<file path="config.mk">
export PLATFORM = ihp-sg13g2
export DESIGN_NAME = serial_tx_arbiter
export DESIGN_NICKNAME = d
export VERILOG_FILES = /design/src/rtl/serial_tx_arbiter.sv
export SDC_FILE = /design/constraint.sdc
export NUM_CORES = 1
export LEC_CHECK = 0
export ABC_AREA = 1
export ABC_CLOCK_PERIOD_IN_PS = 1330
export BUFFER_PORTS_ARGS = -buffer_cell sg13g2_buf_2
export CAP_MARGIN = 20
export CORE_MARGIN = 20
export CORE_UTILIZATION = 50
export CTS_CLUSTER_SIZE = 8
export DETAILED_ROUTE_END_ITERATION = 12
export PLACE_DENSITY = 0.89
export SLEW_MARGIN = 20
export SYNTH_ARGS = -nofsm -noshare
export SYNTH_HDL_FRONTEND = slang
export SYNTH_SLANG_ARGS = --single-unit
</file>
<file path="constraint.sdc">
create_clock -name clk -period 1.33 [get_ports clk]
set_input_delay 0.266 -clock clk [delete_from_list [all_inputs] [get_ports clk]]
set_output_delay 0.266 -clock clk [all_outputs]
set_load 0.01 [all_outputs]
</file>
<file path="src/rtl/serial_tx_arbiter.sv">
// Round-robin scheduler sharing one UART transmitter among N_REQ byte sources.
// Frame spacing comes from an internal timer, so no busy feedback from the transmitter is needed.
module serial_tx_arbiter #(
  parameter int CLK_FREQ   = 100_000_000,
  parameter int BAUD       = 115_200,
  parameter int N_REQ      = 4,
  parameter int GAP_CYCLES = 0,
  localparam int CLK_MUL      = CLK_FREQ / BAUD,
  localparam int FRAME_CYCLES = 10 * CLK_MUL + GAP_CYCLES,
  localparam int CNT_W        = $clog2(FRAME_CYCLES + 1),
  localparam int ID_W         = $clog2(N_REQ)
) (
  input  logic                 clk,
  input  logic                 rst,
  input  logic [N_REQ-1:0]     req_valid,
  input  logic [8*N_REQ-1:0]   req_data,
  input  logic [N_REQ-1:0]     req_lock,
  output logic [N_REQ-1:0]     req_ready,
  output logic [7:0]           tx_data,
  output logic                 tx_txe,
  output logic                 busy,
  output logic [ID_W-1:0]      grant_id
);

  typedef enum logic [1:0] {IDLE, START, WAIT} state_t;

  localparam logic [ID_W:0] N_EXT = (ID_W + 1)'(N_REQ);

  state_t           state;
  logic [ID_W-1:0]  ptr;
  logic             lock;
  logic [CNT_W-1:0] timer;

  logic             found;
  logic [ID_W-1:0]  winner;
  logic [ID_W:0]    idx;
  logic [7:0]       win_byte;
  logic             win_lock;
  logic [ID_W-1:0]  ptr_next;

  always_comb begin
    found     = 1'b0;
    winner    = '0;
    idx       = '0;
    win_byte  = '0;
    win_lock  = 1'b0;
    req_ready = '0;
    // Reset outranks any request, so arbitration is gated by rst as well as state.
    if (!rst && state == IDLE) begin
      if (lock) begin
        found  = req_valid[grant_id];
        winner = grant_id;
      end else begin
        for (int k = 0; k < N_REQ; k++) begin
          idx = {1'b0, ptr} + (ID_W + 1)'(k);
          if (idx >= N_EXT) idx = idx - N_EXT;
          if (!found && req_valid[idx[ID_W-1:0]]) begin
            found  = 1'b1;
            winner = idx[ID_W-1:0];
          end
        end
      end
    end
    for (int i = 0; i < N_REQ; i++) begin
      if (winner == ID_W'(i)) begin
        win_byte = req_data[8*i +: 8];
        win_lock = req_lock[i];
        if (found) req_ready[i] = 1'b1;
      end
    end
  end

  assign ptr_next = (winner == ID_W'(N_REQ - 1)) ? '0 : winner + 1'b1;

  // Timer is loaded in START so that IDLE returns FRAME_CYCLES clocks after acceptance.
  always_ff @(posedge clk) begin
    if (rst) begin
      state    <= IDLE;
      tx_txe   <= 1'b0;
      tx_data  <= 8'h00;
      busy     <= 1'b0;
      grant_id <= '0;
      ptr      <= '0;
      lock     <= 1'b0;
      timer    <= '0;
    end else begin
      case (state)
        IDLE: begin
          if (found) begin
            tx_data  <= win_byte;
            grant_id <= winner;
            lock     <= win_lock;
            ptr      <= ptr_next;
            tx_txe   <= 1'b1;
            busy     <= 1'b1;
            state    <= START;
          end
        end
        START: begin
          tx_txe <= 1'b0;
          timer  <= CNT_W'(FRAME_CYCLES - 3);
          state  <= WAIT;
        end
        WAIT: begin
          if (timer == '0) begin
            busy  <= 1'b0;
            state <= IDLE;
          end else begin
            timer <= timer - 1'b1;
          end
        end
        default: state <= IDLE;
      endcase
    end
  end

endmodule

</file>
==> results.yml, run 1 <==
timing:
  rsz0062_at_grt: "true"
  period_share_pct: 132.0
  final_max_slew_viol_count: 0
  tns_ps: -8527
  tightest_slew_ps: 238.9
  drv_fanout: 0
  fmax_mhz: 569.5
  setup_viol: 34
  fin_crit_ps: 1756
  setup_slack_ps: -425.8
  finClkSkew_ps: 11.73
  hold_viol: 0
  slew_headroom_pct: 90.47
run_status:
  violations: "setup timing"
  status: "finished with violations"
global_routing:
  grt_remaining_overflow: 0
  grt_pass1_wl_um: 18520
  grt_start_max_net_pins: 9
  grt_usage_pct: 9.536
  grt_pass1_vias: 2985
  grt_antenna_before_repair: 0
die:
  coreArea_sq_um: 7804
  die_h_um: 130.4
  ios: 58
  die_width_um: 130.4
  dieArea_sq_um: 17000
  rows: 23
  nWellTaps: 0
  start_util_pct: 52.34
logic_synthesis:
  yosysSeqAreaShare_pct: 37.18
  syn_avg_cell_area_sq_um: 11.64
  syn_inst: 351
  synth.top_cell.area_share_pct: 37.18
  ys.flop_type: "dfrbpq_1"
  yosysTopAreaCell: "dfrbpq_1"
  synth_common_cells: "nand2_1, nor2_1, inv_1, dfrbpq_1, a21oi_1"
  synth_most_common_cell: "nand2_1"
  synth_area_sq_um: 4084
  ys_top_cells_by_area: "dfrbpq_1, nand2_1, nor2_1"
  ys.warnings.count: 1
  ys_seq_elements: 31
  ys_types: 24
power_and_ir_drop:
  power.density_nw_per_um2: 980.8
  cellLeakagePower_uw: 0.1508
  max-vdd-ir-drop_uv: 11290
route:
  firstDrtPassIters: 5
  wl_per_cell_um: 25.10
  vias_per_cell: 5.913
  drc: 0
  drt_wl_total_um: 13500
  final_antenna_net_count: 0
  vias: 3181
  first_iter_violations: 195
clocking:
  clkSlewWorstSetupHoldPaths_ps: 40
  clockBufferDepth: 2
  numClockSinks: 31
  cts_root_buffer: "buf_4"
  cts_buffers: 9
  clock_latency_ps: 220
  h-tree-depth: 3
  hold_buffers: 0
  tritoncts: "built"
setup_path:
  reg2reg_depth: 17
  ff2ff_setup_slack_ps: -370
  slowest_delay_ps: 230
  crit_path_end: "req_ready[1]"
  crit_type: "flop to output port"
  r2r-start: "ptr[0]$_SDFFE_PP0P_"
  crit_required_ps: 1060
  cp_common_cell: "nor2_2"
  arrival_ps: 1490
  crit_path_start: "ptr[0]$_SDFFE_PP0P_"
  cp-end-kind: "output port"
  start_kind: "flop"
  crit_fanout: 5
  crit_chain: "buf_1, xnor2_1, nor2_2, buf_1, a21oi_2, nand2_2, nor2_2, nor2b_2, buf_8, nor2_2, nand2_2, inv_2, buf_2"
  r2r-end: "tx_data[0]$_SDFFE_PP0P_"
  slowest_stage: "dfrbpq_2"
cells_and_area:
  post_route_cells_drive_above_1_share_pct: 38.48
  nets: 575
  area_growth_pct: 53.35
  num_antenna_cells: 0
placement:
  place.gp.congestion: 0.5926
  io_buffers: 57
  dp_hpwl_um: 8024
  pre_cts_ws_ps: -307.1
flow_run:
  maxCapViolCount: 0
worst_hold_path:
  hp-class: "flop to flop"
==> state kept, by name, summed over array words and instances, names as in the netlist <==
register,cells
busy,1
grant_id,2
lock,1
ptr,2
state,2
timer,14
tx_data,8
tx_txe,1
==> kinds of logic (layout without fill, tap and decap cells) <==
logic type / count (synthesis) / after routing / synth area share [%]
DFF: 31 / 31 / 37.18
other: 1 / 31 / 0.1777
and+or+nand+nor: 225 / 225 / 44.51
buffers and inverters: 50 / 207 / 7.463
xor gates and xnor gates: 5 / 5 / 1.777
AOI/OAI and AO/OA: 39 / 39 / 8.885
==> through the flow <==
stage / util (%) / power, uW / area [sq um] / hold slack (ps) / instances
2_1_floorplan: - / 3369 / 4391 / 284.9 / 381
3_3_place_gp: 67.77 / 4133 / 5289 / 290.8 / 493
3_5_place_dp: 67.77 / 4250 / 5289 / 295.8 / 493
4_1_cts: 76.80 / 5395 / 5993 / 306.5 / 539
5_1_grt: 80.26 / 6436 / 6263 / 320.9 / 538
6_report: 80.26 / 6143 / 6263 / 306.1 / 538
==> power by group <==
part           switching (uW)  internal [uW]
sequential                181           1710
clock                     254            300
combinational            2060           1640
==> what timing repair did <==
action                     CTS  global route
gates resized for setup     63            60
pin swaps                   17            30
setup buffers               32            14
setup endpoints to repair   33            34
==> worst min path at each step <==
stage	from	to	slack (ps)	depth (start not counted)
CTS	tx_data[1]$_SDFFE_PP0P_	tx_data[1]$_SDFFE_PP0P_	310	2
global placement	tx_data[1]$_SDFFE_PP0P_	tx_data[1]$_SDFFE_PP0P_	290	2
detailed placement	tx_data[1]$_SDFFE_PP0P_	tx_data[1]$_SDFFE_PP0P_	300	2
floorplan	timer[5]$_SDFFE_PP0P_	timer[5]$_SDFFE_PP0P_	280	2
finish	tx_txe$_SDFFE_PP0P_	tx_txe$_SDFFE_PP0P_	310	2
global route	tx_txe$_SDFFE_PP0P_	tx_txe$_SDFFE_PP0P_	320	2
==> cell type report <==
| class | instances | area (sq um) |
|---|---|---|
| multi-input combinational | 269 | 2613 |
| sequential | 31 | 1526 |
| inverter | 39 | 234.1 |
| timing repair buffer | 152 | 1486 |
| tie | 31 | 225.0 |
| clock buffer | 15 | 174.2 |
| fill | 290 | 1540 |
| clock inverter | 1 | 5.443 |
==> worst max-delay path: cells and delay by family, from the launching register on <==
family                    cells  cell delay [ps]
AOI/OAI and AO/OA             1               80
xor gates and xnor gates      1              150
buffers and inverters         5              380
DFF                           1              230
and+or+nand+nor               6              430
==> per-layer routing <==
metal / routed length [um] / vias to the layer above / global-route usage [%]
Metal5: 20 / - / 0
Metal2: 6406 / 1435 / 25.35
Metal4: 1792 / 6 / 1.433
Metal1: - / 1466 / -
Metal3: 5283 / 274 / 13.21
==> cell usage in the layout, fill, tap and decap left out, drive strengths merged, types with 9 or more instances in the layout <==
cell type  synthesis  layout
a21oi             29      29
buf               11     167
dfrbpq            31      31
inv               39      40
nand2             99      99
nand3             22      22
nor2              52      52
nor2b             21      21
nor3              22      22
o21ai              9       9
tiehi              1      31
(Power assumes the default switching activity.)
==> run 2: changes to the inputs <==
==> constraint.sdc (replaced) <==
create_clock -name clk -period 1.33 [get_ports clk]
set_input_delay 0.266 -clock clk [delete_from_list [all_inputs] [get_ports clk]]
set_output_delay 0.266 -clock clk [all_outputs]
set_load 0.02 [all_outputs]
==> run 2 against run 1 <==
The flow still finishes with violations (setup timing). Non-clock buffer count is 10 higher. Maximum frequency increased by 1.5%. Utilization increased by 0.60 points. Cell count increased by 1.5%. Worst hold slack worse by 1.2 ps. Clock power about the same. Cell area increased by 0.75%. Combinational power increased by 2%. Critical endpoint is now req_ready[3]. Largest power group unchanged.
==> results.yml, run 2 (same netlist as run 1, synthesis figures left out) <==
power_and_ir_drop:
  switching_share_pct: 40.83
  p_switching_uw: 2536
  seqPwrFrac_pct: 30.4
  combinationalPowerShare_pct: 60.7
  max-vdd-ir-drop_uv: 13760
  cellLeakagePower_uw: 0.1517
  p_int_uw: 3676
  clkPwrFrac_pct: 8.9
  power.density_nw_per_um2: 984.5
clocking:
  tritoncts: "built"
  hold_buffers: 0
  clockBufferDepth: 2
  clkSlewWorstSetupHoldPaths_ps: 40
  clock_latency_ps: 220
  cts_root_buffer: "buf_4"
  numClockSinks: 31
  cts_buffers: 9
  h-tree-depth: 3
setup_path:
  crit_buf_inv: 3
  cp-end-kind: "output port"
  crit_path_start: "ptr[0]$_SDFFE_PP0P_"
  crit_chain: "buf_1, xor2_1, nor2_1, nor2_2, nand2_1, nand3_1, nand2_1, nand2_2, nand2_2, buf_2, nor2_2, buf_8"
  crit_fanout: 7
  start_kind: "flop"
  path_delay_family: "simple AND/OR/NAND/NOR gates"
  crit_required_ps: 1060
  arrival_ps: 1460
  slowest_delay_ps: 240
  crit_type: "flop to output port"
  r2r-start: "ptr[0]$_SDFFE_PP0P_"
  slowest_stage: "dfrbpq_2"
timing:
  rsz0062_at_grt: "true"
  fin_crit_ps: 1730
  hold_ws_ps: 304.8
  tns_ps: -7940
  tightest_slew_ps: 210.9
  finClkSkew_ps: 16.64
  period_share_pct: 130.0
  final_max_slew_viol_count: 0
  slew_headroom_pct: 91.59
  setup_viol: 33
  drv_fanout: 0
  hold_viol: 0
  setup_slack_ps: -399.6
  fmax_mhz: 578.2
global_routing:
  grt_start_max_net_pins: 9
  grt_antenna_before_repair: 0
  grt_usage_pct: 8.717
  grt_pass1_wl_um: 17190
  grt_pass1_vias: 2840
  grt_remaining_overflow: 0
die:
  ios: 58
  nWellTaps: 0
  start_util_pct: 52.34
  dieArea_sq_um: 17000
  die_width_um: 130.4
  rows: 23
  coreArea_sq_um: 7804
  die_h_um: 130.4
cells_and_area:
  layout_common_cells: "buf_1, buf_2, nand2_1, nand2_2, inv_1"
  nets: 585
  fin_cells: 546
  post_route_cells_drive_above_1_share_pct: 34.80
  fillers: 285
  layout_commonest_cell: "buf_1"
  largest_reg_flops: 14
  num_antenna_cells: 0
  largest_register: "timer"
  reg_top3: "timer x14, tx_data x8"
  area_growth_pct: 54.51
worst_hold_path:
  hp-class: "flop to flop"
  hold_path.startpoint: "tx_data[4]$_SDFFE_PP0P_"
route:
  vias_per_cell: 5.756
  drt_wl_total_um: 13210
  final_antenna_net_count: 0
  wl_per_cell_um: 24.19
  drc: 0
  firstDrtPassIters: 4
  vias: 3143
  first_iter_violations: 208
placement:
  place.gp.congestion: 0.6039
  dp_hpwl_um: 7606
  io_buffers: 57
  placed_cells_incl_taps: 499
run_status:
  violations: "setup timing"
  status: "finished with violations"
flow_run:
  maxCapViolCount: 0
==> run 2: changes by cell type in the layout (fill, tap and decap cells not counted), sizes merged <==
cell / delta
buf: +8
==> run 2: power groups by stage <==
stage                     clock [uW]  sequential, uW  combinational (uW)
after floorplan                    0            1910                1540
after global placement             0            1860                2410
after detailed placement           0            1860                2490
after CTS                        525            1860                3090
after global routing             585            1910                4020
final                            551            1890                3770
==> run 2: repair_timing <==
item | 4_1_cts | 5_1_grt
endpoints found under the setup margin | 30 | 35
endpoints found under the hold margin | 0 | 0
pin swaps | 20 | 17
resized for setup | 53 | 44
setup buffers | 33 | 7
==> run 2: layout make-up <==
cell class	instances	area, sq um	area share, %
multi-input combinational	269	2566	40.66
timing repair buffer	162	1606	25.45
clock inverter	1	5.443	0.08626
clock buffer	13	159.7	2.530
sequential	31	1526	24.18
inverter	39	223.2	3.537
tie	31	225.0	3.565
==> run 2: metal layers <==
metal   wire length (um)  global-route usage (%)  up-vias
Metal1                 -                       -     1487
Metal5                 8                       0        -
Metal3              5136                   12.67      237
Metal4              1539                  0.1929        5
Metal2              6524                   23.48     1414
==> run 2: path summary, 6_finish.rpt <==
path	end	slack (ps)	cells past startpoint
worst max-delay path	req_ready[3]	-400	12
worst min-delay path	tx_data[4]$_SDFFE_PP0P_	300	2
worst max register to register	tx_data[1]$_SDFFE_PP0P_	-390	16
worst min register to register	tx_data[4]$_SDFFE_PP0P_	300	2
==> run 2: worst min-delay path, delay by kind of cell (launching register included) <==
kind	cells	cell delay [ps]
flops	1	190
simple gates	2	80
==> run 2: stage by stage <==
stage / utilization [%] / setup slack [ps] / power [uW] / area, sq um
6_report: 80.86 / -399.6 / 6213 / 6310
4_1_cts: 77.59 / -321.4 / 5471 / 6055
5_1_grt: 80.86 / -513.8 / 6511 / 6310
2_1_floorplan: - / -94.13 / 3444 / 4413
3_5_place_dp: 69.05 / -331.6 / 4358 / 5389
3_3_place_gp: 69.05 / -234.2 / 4270 / 5389
==> run 3: changes to the inputs <==
--- a/config.mk
+++ b/config.mk
@@ -13,7 +13,7 @@
 export CORE_UTILIZATION = 50
 export CTS_CLUSTER_SIZE = 8
 export DETAILED_ROUTE_END_ITERATION = 12
-export PLACE_DENSITY = 0.89
+export PLACE_DENSITY = 0.84
 export SLEW_MARGIN = 20
 export SYNTH_ARGS = -nofsm -noshare
 export SYNTH_HDL_FRONTEND = slang
==> run 3 against run 2 <==
The flow still finishes with violations (setup timing). Global-route usage rose by 0.35 points. Via count increased by 2.3%. Die area unchanged. Cell count increased by 2.6%. Largest cell class unchanged. Largest power group unchanged. Highest routed layer is now Metal4.
==> results.yml, run 3 (same netlist as run 1, synthesis figures left out) <==
route:
  vias_per_cell: 5.739
  drt_wl_total_um: 13830
  firstDrtPassIters: 4
  first_iter_violations: 291
  wl_per_cell_um: 24.69
  drc: 0
  final_antenna_net_count: 0
  vias: 3214
timing:
  period_share_pct: 137.0
  setup_slack_ps: -492.7
  setup_viol: 34
  slew_headroom_pct: 89.36
  hold_viol: 0
  final_max_slew_viol_count: 0
  tightest_slew_ps: 266.9
  rsz0062_at_grt: "true"
  fin_crit_ps: 1823
  fmax_mhz: 548.6
  finClkSkew_ps: 8.556
  drv_fanout: 0
setup_path:
  cp-end-kind: "output port"
  arrival_ps: 1560
  reg2reg_depth: 18
  ff2ff_setup_slack_ps: -430
  crit_required_ps: 1060
  start_kind: "flop"
  r2r-end: "tx_data[3]$_SDFFE_PP0P_"
  r2r-start: "ptr[0]$_SDFFE_PP0P_"
  crit_path_start: "ptr[0]$_SDFFE_PP0P_"
  crit_path_end: "req_ready[0]"
  crit_fanout: 7
  crit_type: "flop to output port"
clocking:
  clkSlewWorstSetupHoldPaths_ps: 50
  tritoncts: "built"
  cts_buffers: 9
  cts_root_buffer: "buf_4"
  h-tree-depth: 3
  numClockSinks: 31
  clockBufferDepth: 2
  clock_latency_ps: 220
cells_and_area:
  largest_reg_flops: 14
  layout_commonest_cell: "buf_1"
  reg_top3: "timer x14, tx_data x8"
  fillers: 242
  nets: 598
  regArea_sq_um: 1524
  layout_common_cells: "buf_1, buf_2, nand2_2, nand2_1, inv_1"
  multi_input_area_sq_um: 2694
  post_route_cells_drive_above_1_share_pct: 39.46
  area_growth_pct: 61.53
  largest_register: "timer"
  num_antenna_cells: 0
  postLayoutCoreUtil_pct: 84.54
die:
  rows: 23
  nWellTaps: 0
  start_util_pct: 52.34
  die_width_um: 130.4
  coreArea_sq_um: 7804
  dieArea_sq_um: 17000
  ios: 58
  die_h_um: 130.4
placement:
  dp_hpwl_um: 7774
  place.gp.congestion: 0.5965
  io_buffers: 57
global_routing:
  grt_pass1_vias: 2917
  grt_start_max_net_pins: 9
  grt_antenna_before_repair: 0
  grt_usage_pct: 9.071
  grt_pass1_wl_um: 17930
  grt_remaining_overflow: 0
run_status:
  status: "finished with violations"
  violations: "setup timing"
power_and_ir_drop:
  cellLeakagePower_uw: 0.1438
  p_total_uw: 6503
  power.density_nw_per_um2: 985.7
  max-vdd-ir-drop_uv: 14660
worst_hold_path:
  hp-class: "flop to flop"
flow_run:
  maxCapViolCount: 0
[run 3: changes by cell type in the layout (fill, tap and decap cells not counted), moves of 5 or more]
cell     before  now
nand2_1      62   49
nor2b_2       2    7
nor2b_1      19   14
nor2_1       31   23
a21oi_2      13   18
nand2_2      37   50
buf_1        77   93
a21oi_1      16   11
nor2_2       21   29
[run 3: routing by layer]
metal / vias up / wire length, um / global-route usage (%)
Metal1: 1508 / - / -
Metal2: 1461 / 7032 / 24.44
Metal3: 245 / 5262 / 13.08
Metal4: 0 / 1534 / 0.3307
Metal5: - / 0 / 0
[run 3: worst min-delay path by stage]
stage,start,to,depth (start not counted)
floorplan,timer[5]$_SDFFE_PP0P_,timer[5]$_SDFFE_PP0P_,2
global placement,tx_txe$_SDFFE_PP0P_,tx_txe$_SDFFE_PP0P_,2
detailed placement,tx_data[2]$_SDFFE_PP0P_,tx_data[2]$_SDFFE_PP0P_,2
CTS,tx_data[2]$_SDFFE_PP0P_,tx_data[2]$_SDFFE_PP0P_,2
global route,tx_data[2]$_SDFFE_PP0P_,tx_data[2]$_SDFFE_PP0P_,2
finish,tx_data[2]$_SDFFE_PP0P_,tx_data[2]$_SDFFE_PP0P_,2
[run 3: per-stage QoR]
step / setup slack (ps) / TNS [ps] / hold WS [ps] / instance area, sq um / std cells
5_1_grt: -613.0 / -12940 / 320.1 / 6597 / 560
3_5_place_dp: -279.5 / -4757 / 290.3 / 5334 / 495
2_1_floorplan: -94.13 / -845.4 / 284.9 / 4413 / 381
6_report: -492.7 / -9704 / 311.0 / 6597 / 560
4_1_cts: -331.9 / -3834 / 299.9 / 6209 / 553
3_3_place_gp: -227.8 / -3323 / 289.1 / 5334 / 495
[run 3: cell type report]
type / count / share of cell area [%]
repair buffers: 175 / 26.60
tie cells: 31 / 3.410
clock inverters: 1 / 0.08251
clock buffers: 14 / 2.530
flip-flops and latches: 31 / 23.10
multi-input cells: 269 / 40.84
inverters: 39 / 3.438
[run 3: worst max-delay path, cell delays in order, from the launching register on]
cell,delay (ps)
dfrbpq_2,260
buf_2,110
xor2_1,100
nand2_1,70
nand2_2,90
nand2_2,50
nand3_1,90
nand2_2,50
nand2_2,60
nand2_2,80
buf_1,110
nand2_2,80
nor2_2,90
buf_8,90
[run 3: timing repair]
action	4_1_cts	5_1_grt
hold endpoints to repair	0	0
gates resized for setup	64	69
hold buffers	0	0
setup buffers	50	13
pin swaps	30	34
setup endpoints to repair	33	34
[run 3: report_power, final]
| part | internal (uW) | total, uW | switching [uW] |
|---|---|---|---|
| clock network | 292 | 559 | 266 |
| registers | 1700 | 1880 | 176 |
| logic | 1870 | 4060 | 2200 |
